--- src/rtl/pipe_ctrl_pkg.sv ---
// Shared types and constants for the pipeline sequencing controller.
// Holds the controller state encoding, the hardwired-zero register index and the wait-counter width.
package pipe_ctrl_pkg;

    typedef enum logic {
        RUN      = 1'b0,
        MUL_WAIT = 1'b1
    } ctrlState_e;

    localparam logic [4:0] REG_ZERO = 5'd0;

    // Wide enough for MUL_LATENCY-2 with MUL_LATENCY up to 16.
    localparam int CNT_BITS = 4;

endpackage

--- src/rtl/load_use_detect.sv ---
// Load-use hazard comparator: flags an ID-stage source that the load in EX has not yet written.
// Purely combinational; a load to $0 never creates a hazard.
module load_use_detect
    import pipe_ctrl_pkg::*;
(
    input  logic       memRead,
    input  logic [4:0] exRt,
    input  logic [4:0] idRs,
    input  logic [4:0] idRt,
    output logic       hazard
);

    always_comb begin
        hazard = memRead && (exRt != REG_ZERO) && ((exRt == idRs) || (exRt == idRt));
    end

endmodule

--- src/rtl/hazard_control_unit.sv ---
// Pipeline sequencing controller: load-use stalls, taken-branch flushes and multiply freezes.
// Also keeps a saturating count of cycles in which the PC was held.
module hazard_control_unit
    import pipe_ctrl_pkg::*;
#(
    parameter int MUL_LATENCY = 4,
    parameter int CNT_W       = 16
) (
    input  logic             clk,
    input  logic             reset,
    input  logic             ID_EX_MemRead,
    input  logic [4:0]       ID_EX_RegisterRt,
    input  logic             ID_EX_IsMul,
    input  logic [4:0]       IF_ID_RegisterRs,
    input  logic [4:0]       IF_ID_RegisterRt,
    input  logic             EX_BranchTaken,
    output logic             PCWrite,
    output logic             IF_ID_Write,
    output logic             ID_EX_Write,
    output logic             IF_ID_Flush,
    output logic             ID_EX_Bubble,
    output logic             EX_MEM_Bubble,
    output logic             mul_start,
    output logic             mul_busy,
    output logic [CNT_W-1:0] stall_cycles
);

    // Loading MUL_LATENCY-2 makes the freeze last MUL_LATENCY-1 cycles, the last wait cycle releasing it.
    localparam logic [CNT_BITS-1:0] MUL_WAIT_INIT =
        (MUL_LATENCY > 1) ? CNT_BITS'(MUL_LATENCY - 2) : '0;
    localparam bit MUL_STALLS = (MUL_LATENCY > 1);

    ctrlState_e            state;
    ctrlState_e            stateNext;
    logic [CNT_BITS-1:0]   cnt;
    logic [CNT_BITS-1:0]   cntNext;
    logic                  loadUseHazard;

    function automatic logic [CNT_W-1:0] satInc(input logic [CNT_W-1:0] val);
        return (val == {CNT_W{1'b1}}) ? val : val + 1'b1;
    endfunction

    load_use_detect uLoadUse (
        .memRead (ID_EX_MemRead),
        .exRt    (ID_EX_RegisterRt),
        .idRs    (IF_ID_RegisterRs),
        .idRt    (IF_ID_RegisterRt),
        .hazard  (loadUseHazard)
    );

    always_ff @(posedge clk) begin
        if (reset) begin
            state        <= RUN;
            cnt          <= '0;
            stall_cycles <= '0;
        end else begin
            state <= stateNext;
            cnt   <= cntNext;
            if (!PCWrite) begin
                stall_cycles <= satInc(stall_cycles);
            end
        end
    end

    always_comb begin
        stateNext     = state;
        cntNext       = cnt;
        PCWrite       = 1'b1;
        IF_ID_Write   = 1'b1;
        ID_EX_Write   = 1'b1;
        IF_ID_Flush   = 1'b0;
        ID_EX_Bubble  = 1'b0;
        EX_MEM_Bubble = 1'b0;
        mul_start     = 1'b0;
        mul_busy      = 1'b0;

        if (!reset) begin
            unique case (state)
                RUN: begin
                    // A taken branch squashes the younger instructions, so any stall is moot.
                    if (EX_BranchTaken) begin
                        IF_ID_Flush  = 1'b1;
                        ID_EX_Bubble = 1'b1;
                    end else if (ID_EX_IsMul) begin
                        mul_start = 1'b1;
                        if (MUL_STALLS) begin
                            PCWrite       = 1'b0;
                            IF_ID_Write   = 1'b0;
                            ID_EX_Write   = 1'b0;
                            EX_MEM_Bubble = 1'b1;
                            stateNext     = MUL_WAIT;
                            cntNext       = MUL_WAIT_INIT;
                        end
                    end else if (loadUseHazard) begin
                        PCWrite      = 1'b0;
                        IF_ID_Write  = 1'b0;
                        ID_EX_Bubble = 1'b1;
                    end
                end
                MUL_WAIT: begin
                    mul_busy = 1'b1;
                    if (cnt != '0) begin
                        PCWrite       = 1'b0;
                        IF_ID_Write   = 1'b0;
                        ID_EX_Write   = 1'b0;
                        EX_MEM_Bubble = 1'b1;
                        cntNext       = cnt - 1'b1;
                    end else begin
                        stateNext = RUN;
                    end
                end
                default: begin
                    stateNext = RUN;
                end
            endcase
        end
    end

endmodule

--- config.mk ---
export PLATFORM = ihp-sg13g2
export DESIGN_NAME = hazard_control_unit
export DESIGN_NICKNAME = d
export VERILOG_FILES = /design/src/rtl/pipe_ctrl_pkg.sv /design/src/rtl/load_use_detect.sv /design/src/rtl/hazard_control_unit.sv
export SDC_FILE = /design/constraint.sdc
export NUM_CORES = 1
export LEC_CHECK = 0
export ABC_AREA = 0
export ABC_CLOCK_PERIOD_IN_PS = 1200
export BUFFER_PORTS_ARGS = -buffer_cell sg13g2_buf_2
export CAP_MARGIN = 5
export CORE_MARGIN = 22
export CORE_UTILIZATION = 45
export DETAILED_ROUTE_END_ITERATION = 8
export PLACE_DENSITY = 0.74
export SYNTH_ARGS = -nofsm -noshare
export SYNTH_HDL_FRONTEND = slang
export SYNTH_SLANG_ARGS = --single-unit
--- constraint.sdc ---
create_clock -name clk -period 1.2 [get_ports clk]
set_input_delay 0.12 -clock clk [delete_from_list [all_inputs] [get_ports clk]]
set_output_delay 0.12 -clock clk [all_outputs]
set_load 0.01 [all_outputs]
==> results.json, run 1 <==
{
  "finish.instance_area_sq_um": 3426,
  "grt_remaining_overflow": 0,
  "crit_buf_inv": 2,
  "worstSetupEndpoint": "stall_cycles[7]",
  "ys_types": 32,
  "grt_pass1_wl_mm": 8.618,
  "stdcell_count": 269,
  "synth_area_sq_um": 2435,
  "max_freq_mhz": 810.5,
  "number_of_sinks_on_the_clock_net": 21,
  "synth-warning-count": 1,
  "timing_worst_setup_path_type": "reg -> reg",
  "numPortBuffers": 43,
  "metal3_usage_pct": 8.165,
  "worst-endpoint-required_ps": 1280,
  "powerDensity_nw_per_um2": 436.6,
  "r2r-end": "stall_cycles[7]",
  "well_taps": 0,
  "synth.top_cell.area_share_pct": 42.25,
  "synth_seq_area_share_pct": 42.25,
  "avgRoutedWirePerCell_um": 20.25,
  "floorplan.core_area_sq_um": 5274,
  "max_slew.worst_pin.slew_ps": 211.5,
  "worstSkewPairLatency_ps": 190,
  "ctsHoldBuffers": 0,
  "timing.max_cap.violations": 0,
  "ctsRootBufferMaster": "sg13g2_buf_4",
  "areaGrowthSynthToFinish_pct": 40.69,
  "drc_violations": 0,
  "netlist_instances": 154,
  "placement.setup.worst_slack_ps": -158.9,
  "grt_pass1_vias": 1408,
  "reg_to_reg_setup_timing_slack_ps": -30,
  "cts_made_buffers": 5,
  "endpoint_kind": "flip-flop",
  "vdd.ir_drop.worst_mv": 3.833,
  "cp_top_family": "simple AND/OR/NAND/NOR gates",
  "timing.critical_path.cells": "nor4_2, mux2_1, or4_2, buf_2, buf_8, nor3_2, mux2_1",
  "crit_cells": 7,
  "placement.cell_area_sq_um": 3215,
  "min_tclk_post_route_ps": 1234,
  "setup_viol_count_final": 8,
  "cts.reportedPaths.clkPinSlew_ps": 40,
  "use_metal2_pct": 15.05,
  "detail_route.first_pass.iterations": 4,
  "dp.final_hpwl_mm": 4.439,
  "maximum_fanout_count_along_the_critical_path": 5,
  "power_leakage_nw": 131.9,
  "synthTopCellsByArea": "sg13g2_dfrbpq_1 42%, sg13g2_xor2_1 6.0%, sg13g2_a21oi_1 4.8%",
  "timing.slew.headroom_pct": 91.56,
  "timing.final.crit_share_pct": 102.8,
  "violations": "negative setup slack",
  "critical-path-slowest-cell": "sg13g2_or4_2",
  "floorplan.rows": 19,
  "outcome": "finished with violations",
  "yosys_register_bits": 21,
  "n_antenna_cell": 0,
  "slew_violations": 0,
  "max_fanout_violation_count": 0,
  "ioPinCount": 44,
  "vias_per_cell": 5.171,
  "nNetsFinal": 288,
  "gpl.final_weighted_congestion": 0.5289,
  "detail-route-antenna-nets": 0,
  "postLayoutCoreUtil_pct": 64.95,
  "worstSetupStartpointType": "flip-flop",
  "power_total_w": 0.001496,
  "cts_tree": "built",
  "yosys_most_used_dff": "sg13g2_dfrbpq_1",
  "cp_data_arrival_time_ps": 1310,
  "worstHoldPathType": "in -> reg",
  "cts.htree.levels": 2,
  "effective_utilization_at_floorplan_pct": 46.16,
  "timing.critical_path.mode_cell": "sg13g2_mux2_1",
  "slowest_delay_ps": 270,
  "die-area_sq_um": 13820,
  "post-synth-top-count-cell": "sg13g2_dfrbpq_1",
  "die_w_um": 117.6,
  "setup_slack_ps": -33.85,
  "antenna_found_initial": 0,
  "fin_worst_skew_ps": 2.031,
  "cell_type_with_the_highest_aggregate_area_in_the_netlist": "sg13g2_dfrbpq_1",
  "initialDrtViolationCount": 90,
  "crit_path_start": "cnt[3]",
  "drt-total-wl_mm": 5.446,
  "unrepaired_setup_endpoints_after_global_routing": "yes",
  "die_height_um": 117.6,
  "syn_avg_cell_area_sq_um": 15.81,
  "gr-usage-metal4_pct": 0,
  "global_route.peak_usage_layer": "Metal2",
  "dpl.cell_count": 253,
  "largest_net_degree_at_the_start_of_global_routing": 9,
  "final_layout_size_suffix_gt1_share_pct": 31.60,
  "r2r-start": "cnt[3]",
  "synthTopCellsByCount": "21 x sg13g2_dfrbpq_1, 15 x sg13g2_nor2_1, 13 x sg13g2_a21oi_1",
  "reg2reg_depth": 7,
  "finalHoldViolations": 0,
  "max-clock-path-buffers": 2,
  "gr-usage-all-layers_pct": 5.581,
  "vias": 1391
}
[flip-flops by register name, summed over array words and instances, names as in the netlist]
signal        count
cnt               4
stall_cycles     16
state             1
[stage by stage]
step / hold slack (ps) / TNS [ps]
final: 79.77 / -156.2
after global routing: 77.98 / -1057
after global placement: 278.0 / -1307
after CTS: 81.41 / -202.9
after floorplan: 268.0 / -692.7
after detailed placement: 283.7 / -1607
[layer usage]
| metal | up-vias | routed length, um |
|---|---|---|
| Metal1 | 769 | - |
| Metal5 | - | 0 |
| Metal3 | 32 | 2162 |
| Metal4 | 0 | 110 |
| Metal2 | 590 | 3173 |
[power breakdown]
group / switching [W] / internal, W
sequential: 0.00000450 / 0.000962
combinational: 0.000105 / 0.0000950
clock: 0.000168 / 0.000161
[layout by cell type, fill, tap and decap left out, types with 2 or more instances in the layout]
| master | count |
|---|---|
| sg13g2_a21oi_1 | 13 |
| sg13g2_o21ai_1 | 11 |
| sg13g2_dfrbpq_2 | 8 |
| sg13g2_or2_2 | 2 |
| sg13g2_nand3_1 | 3 |
| sg13g2_mux2_1 | 4 |
| sg13g2_nor2b_1 | 3 |
| sg13g2_nor4_2 | 3 |
| sg13g2_tiehi | 21 |
| sg13g2_nor3_1 | 7 |
| sg13g2_nand4_1 | 5 |
| sg13g2_inv_1 | 14 |
| sg13g2_nor3_2 | 5 |
| sg13g2_nor4_1 | 2 |
| sg13g2_and4_1 | 3 |
| sg13g2_buf_4 | 6 |
| sg13g2_buf_2 | 49 |
| sg13g2_dfrbpq_1 | 13 |
| sg13g2_or3_2 | 6 |
| sg13g2_a22oi_1 | 2 |
| sg13g2_buf_1 | 43 |
| sg13g2_a221oi_1 | 2 |
| sg13g2_nand2b_1 | 2 |
| sg13g2_nor2_1 | 14 |
| sg13g2_nand2_1 | 5 |
| sg13g2_or3_1 | 3 |
| sg13g2_xor2_1 | 10 |
[area by class of cell]
type                    instances  area (sq um)
flip-flops and latches         21          1043
multi-input cells             114          1286
clock buffers                   5         72.58
repair buffers                 94         794.7
tie cells                      21         152.4
fillers                       285          1849
clock inverters                 3         16.33
inverters                      11         59.88
[worst min-delay path by stage]
stage | cells after the start | start | to
after floorplan | 2 | cnt[3] | cnt[3]
after global placement | 2 | reset | stall_cycles[9]
after detailed placement | 2 | reset | stall_cycles[10]
after CTS | 2 | reset | stall_cycles[10]
after global routing | 2 | reset | stall_cycles[10]
final | 2 | reset | stall_cycles[10]
[repair_timing]
action | in CTS | in global routing
gates cloned | 0 | 0
endpoints found under the setup margin | 12 | 20
resized for setup | 13 | 3
setup buffers | 6 | 2
pin swaps | 7 | 4
[cell families (layout without fill, tap and decap cells)]
family	count (synthesis)	count (layout)	synth area share, %
DFF	21	21	42.25
other	1	21	0.2981
muxes	4	4	2.981
buffers and inverters	18	113	6.483
AOI/OAI and AO/OA	28	28	11.03
and+or+nand+nor	71	71	30.40
xor gates and xnor gates	11	11	6.558
Note: power is estimated with default switching activity, not from simulation.
==> run 2: changes to the inputs <==
Settings changed: CAP_MARGIN 5 to 40, CORE_ASPECT_RATIO from default to 0.6, CORE_UTILIZATION 45 to 30, PLACE_DENSITY 0.74 to default, TNS_END_PERCENT from default to 50.
==> results.json, run 2 (same netlist as run 1, synthesis figures left out) <==
{
  "outcome": "finished with violations",
  "gr-usage-all-layers_pct": 4.319,
  "slew_violations": 0,
  "max_slew.worst_pin.slew_ps": 203.2,
  "drt-total-wl_mm": 5.706,
  "max_freq_mhz": 786.8,
  "number_of_flip_flops_in_the_largest_register": 16,
  "cts_made_buffers": 5,
  "placement.cell_area_sq_um": 3215,
  "fill_cells": 508,
  "power_total_w": 0.001497,
  "holdCritStartpoint": "reset",
  "avgRoutedWirePerCell_um": 21.37,
  "dp.final_hpwl_mm": 4.614,
  "areaGrowthSynthToFinish_pct": 42.32,
  "final_layout_size_suffix_gt1_share_pct": 31.84,
  "max_fanout_violation_count": 0,
  "antenna_found_initial": 0,
  "regMostFlops": "stall_cycles",
  "numPortBuffers": 43,
  "vias": 1404,
  "r2r-end": "stall_cycles[13]",
  "timing.max_cap.violations": 0,
  "fin_worst_skew_ps": 8.859,
  "number_of_sinks_on_the_clock_net": 21,
  "endpoint_kind": "flip-flop",
  "reg2reg_depth": 9,
  "detail-route-antenna-nets": 0,
  "critical-path-slowest-cell": "sg13g2_dfrbpq_2",
  "timing_worst_setup_path_type": "reg -> reg",
  "cp_top_family": "simple AND/OR/NAND/NOR gates",
  "sequential_cell_area_sq_um": 1045,
  "cp_data_arrival_time_ps": 1350,
  "worstHoldPathType": "in -> reg",
  "nNetsFinal": 286,
  "violations": "negative setup slack",
  "min_tclk_post_route_ps": 1271,
  "reg_to_reg_setup_timing_slack_ps": -70,
  "grt_pass1_wl_mm": 8.949,
  "gpl.final_weighted_congestion": 0.5183,
  "setup_viol_count_final": 15,
  "largest_registers": "stall_cycles x16, cnt x4, state x1",
  "hold_path_end": "stall_cycles[12]",
  "max-clock-path-buffers": 2,
  "timing.critical_path.cells": "nand4_1, or2_2, buf_1, buf_8, nor2_2, and2_2, buf_2, and4_1, nor3_1",
  "detail_route.first_pass.iterations": 4,
  "placement.setup.worst_slack_ps": -211.0,
  "finish.instance_area_sq_um": 3466,
  "unrepaired_setup_endpoints_after_global_routing": "yes",
  "floorplan.core_area_sq_um": 7904,
  "n_antenna_cell": 0,
  "slowest_delay_ps": 190,
  "timing.slew.headroom_pct": 91.90,
  "stdcell_count": 267,
  "worstSetupStartpointType": "flip-flop",
  "multi_input_area_sq_um": 1283,
  "worstSkewPairLatency_ps": 190,
  "cts.reportedPaths.clkPinSlew_ps": 50,
  "drc_violations": 0,
  "die_height_um": 113.8,
  "layout.cells.most_common_list": "44 x sg13g2_buf_2, 42 x sg13g2_buf_1, 21 x sg13g2_tiehi",
  "grt_pass1_vias": 1545,
  "power_leakage_nw": 290.3,
  "setup_slack_ps": -71.00,
  "grt_remaining_overflow": 0,
  "layout.cells.most_common": "sg13g2_buf_2",
  "die_w_um": 160.3,
  "finalHoldViolations": 0,
  "worstHoldPathCells": 2,
  "vias_per_cell": 5.258,
  "powerDensity_nw_per_um2": 432.0,
  "well_taps": 0,
  "cts.htree.levels": 2,
  "maximum_fanout_count_along_the_critical_path": 4,
  "ioPinCount": 44,
  "vdd.ir_drop.worst_mv": 4.732,
  "effective_utilization_at_floorplan_pct": 30.81,
  "floorplan.rows": 18,
  "dpl.cell_count": 253,
  "die-area_sq_um": 18240,
  "postLayoutCoreUtil_pct": 43.85,
  "largest_net_degree_at_the_start_of_global_routing": 9,
  "timing.final.crit_share_pct": 105.9,
  "ctsRootBufferMaster": "sg13g2_buf_4",
  "crit_buf_inv": 3,
  "r2r-start": "stall_cycles[3]",
  "worst-endpoint-required_ps": 1270,
  "cts_tree": "built",
  "initialDrtViolationCount": 74
}
## run 2: cell count changes in the layout (fill, tap and decap cells not counted)
cell	delta
sg13g2_buf_1	-1
sg13g2_dfrbpq_1	-1
sg13g2_nor3_2	-1
sg13g2_nor2_1	-1
sg13g2_nor3_1	+1
sg13g2_buf_8	+4
sg13g2_nor2_2	+1
sg13g2_dfrbpq_2	+1
sg13g2_buf_2	-5
## run 2: per-layer routing
metal	routed length (um)	track usage [%]	up-vias
Metal1	-	-	765
Metal4	74	0	0
Metal5	0	0	-
Metal2	3075	10.39	625
Metal3	2556	7.310	14
## run 2: worst max-delay path by stage
stage | endpoint | start | cells past startpoint
final | stall_cycles[13] | stall_cycles[3] | 9
after CTS | stall_cycles[4] | stall_cycles[1] | 8
after detailed placement | stall_cycles[2] | ID_EX_RegisterRt[4] | 8
after global placement | stall_cycles[7] | ID_EX_RegisterRt[4] | 8
after floorplan | stall_cycles[5] | stall_cycles[2] | 7
after global routing | stall_cycles[8] | stall_cycles[3] | 7
## run 2: layout make-up
type | instances | share of cell area (%)
clock buffers | 5 | 2.094
clock inverters | 3 | 0.4712
inverters | 11 | 1.728
multi-input cells | 114 | 37.02
flip-flops and latches | 21 | 30.16
tie cells | 21 | 4.398
repair buffers | 92 | 24.14
## run 2: metrics by stage
step	hold slack [ps]	TNS, ps
final	122.2	-648.2
after global routing	135.4	-2644
after CTS	125.9	-955.6
after detailed placement	287.8	-2184
after global placement	285.9	-2047
after floorplan	268.0	-693.2
## run 2: power by group
| part | internal, W | switching (W) |
|---|---|---|
| Sequential | 0.000962 | 0.00000382 |
| Clock | 0.000161 | 0.000169 |
| Combinational | 0.0000985 | 0.000103 |
## run 2: what timing repair did
action	in CTS	in global routing
setup buffers	1	5
cloned	0	0
setup endpoints to repair	18	20
hold buffers	0	0
resized for setup	7	13
pin swaps	8	10
==> run 3: changes to the inputs <==
--- a/config.mk
+++ b/config.mk
@@ -13,4 +13,5 @@
 export CORE_MARGIN = 22
 export CORE_UTILIZATION = 30
+export CTS_BUF_LIST = sg13g2_buf_8
 export DETAILED_ROUTE_END_ITERATION = 8
 export SYNTH_ARGS = -nofsm -noshare
==> constraint.sdc (replaced) <==
create_clock -name clk -period 1.2 [get_ports clk]
set_input_delay 0.06 -clock clk [delete_from_list [all_inputs] [get_ports clk]]
set_output_delay 0.06 -clock clk [all_outputs]
set_load 0.005 [all_outputs]
==> results.json, run 3 (same netlist as run 1, synthesis figures left out) <==
{
  "outcome": "completed",
  "gpl.final_weighted_congestion": 0.5184,
  "slew_violations": 0,
  "initialDrtViolationCount": 27,
  "vias": 1383,
  "grt_pass1_wl_mm": 8.690,
  "vias_per_cell": 5.299,
  "multi_input_area_sq_um": 1270,
  "setup_viol_count_final": 0,
  "gr-usage-all-layers_pct": 4.258,
  "finish.instance_area_sq_um": 3380,
  "antenna_found_initial": 0,
  "numPortBuffers": 43,
  "max_fanout_violation_count": 0,
  "cts.htree.levels": 2,
  "ctsRootBufferMaster": "sg13g2_buf_8",
  "maximum_fanout_count_along_the_critical_path": 5,
  "vdd.ir_drop.worst_mv": 9.911,
  "worstHoldPathCells": 2,
  "die-area_sq_um": 18240,
  "areaGrowthSynthToFinish_pct": 38.82,
  "drt-total-wl_mm": 5.443,
  "largest_registers": "stall_cycles x16, cnt x4, state x1",
  "drc_violations": 0,
  "max_slew.worst_pin.slew_ps": 239.7,
  "regMostFlops": "stall_cycles",
  "worst-endpoint-required_ps": 1230,
  "unrepaired_setup_endpoints_after_global_routing": "yes",
  "nNetsFinal": 280,
  "die_height_um": 113.8,
  "power_leakage_nw": 297.3,
  "number_of_flip_flops_in_the_largest_register": 16,
  "placement.cell_area_sq_um": 3188,
  "grt_remaining_overflow": 0,
  "powerDensity_nw_per_um2": 488.9,
  "cp_data_arrival_time_ps": 1220,
  "floorplan.core_area_sq_um": 7904,
  "timing_worst_setup_path_type": "reg -> reg",
  "n_antenna_cell": 0,
  "layout.cells.most_common_list": "46 x sg13g2_buf_2, 38 x sg13g2_buf_1, 21 x sg13g2_tiehi",
  "max-clock-path-buffers": 2,
  "reg2reg_depth": 7,
  "effective_utilization_at_floorplan_pct": 30.81,
  "timing.final.crit_share_pct": 99.07,
  "largest_net_degree_at_the_start_of_global_routing": 9,
  "max_freq_mhz": 841.2,
  "grt_pass1_vias": 1469,
  "number_of_sinks_on_the_clock_net": 21,
  "well_taps": 0,
  "worstSkewPairLatency_ps": 140,
  "layout.cells.most_common": "sg13g2_buf_2",
  "die_w_um": 160.3,
  "cts_made_buffers": 5,
  "ioPinCount": 44,
  "final_layout_size_suffix_gt1_share_pct": 29.89,
  "cts.reportedPaths.clkPinSlew_ps": 30,
  "cts_tree": "built",
  "worstSetupStartpointType": "flip-flop",
  "finalHoldWorstSlack_ps": 111.6,
  "fill_cells": 500,
  "endpoint_kind": "flip-flop",
  "dp.final_hpwl_mm": 4.504,
  "detail-route-antenna-nets": 0,
  "sequential_cell_area_sq_um": 1041,
  "timing.slew.headroom_pct": 90.44,
  "fin_worst_skew_ps": 0.6937,
  "avgRoutedWirePerCell_um": 20.85,
  "finalHoldViolations": 0,
  "floorplan.rows": 18,
  "min_tclk_post_route_ps": 1189,
  "timing.max_cap.violations": 0,
  "detail_route.first_pass.iterations": 4,
  "worstHoldPathType": "in -> reg"
}
[run 3: area by class of cell]
type | instances | area share, %
clock inverter | 3 | 0.4831
timing repair buffer | 86 | 21.36
clock buffer | 5 | 3.489
sequential | 21 | 30.81
inverter | 11 | 1.771
tie | 21 | 4.509
multi-input combinational | 114 | 37.57
[run 3: report_power, final]
group	total, W	switching (W)	internal (W)
clock	0.000505	0.000190	0.000315
sequential	0.000969	0.00000377	0.000965
combinational	0.000179	0.0000957	0.0000831
[run 3: through the flow]
| step | utilization, % | TNS [ps] | cells | power (W) | worst slack (ps) |
|---|---|---|---|---|---|
| finish | 42.77 | 0 | 261 | 0.001653 | 11.19 |
| global route | 42.77 | -1448 | 261 | 0.001710 | -123.6 |
| CTS | 42.22 | -137.9 | 260 | 0.001658 | -24.93 |
| detailed placement | 40.34 | -1281 | 251 | 0.001146 | -147.4 |
| global placement | 40.34 | -1191 | 251 | 0.001143 | -137.3 |
| floorplan | - | -558.5 | 174 | 0.001077 | -71.56 |
[run 3: critical path, stage by stage, from the launching register on]
cell	delay (ps)
sg13g2_dfrbpq_2	180
sg13g2_nand4_1	140
sg13g2_or2_2	180
sg13g2_nor4_2	140
sg13g2_or4_2	150
sg13g2_buf_1	110
sg13g2_nor4_2	50
sg13g2_mux2_1	130
[run 3: final timing paths]
| kind | startpoint | endpoint | slack [ps] |
|---|---|---|---|
| worst min register to register | cnt[3] | cnt[3] | 300 |
| worst max-delay path | stall_cycles[1] | stall_cycles[11] | 10 |
| worst min-delay path | reset | stall_cycles[12] | 110 |
| worst max register to register | stall_cycles[1] | stall_cycles[11] | 10 |
[run 3: timing repair]
action / 4_1_cts / 5_1_grt
pin swaps: 5 / 4
setup buffers: 1 / 1
hold buffers: 0 / 0
setup endpoints to repair: 12 / 20
resized for setup: 1 / 8
[run 3: metal layers]
metal,wire length (um),vias to the layer above,global-route usage [%],part of all wire (%)
Metal4,52,0,0,0.96
Metal1,-,750,-,-
Metal3,2506,14,7.253,46
Metal2,2884,619,10.18,53
Metal5,0,-,0,0
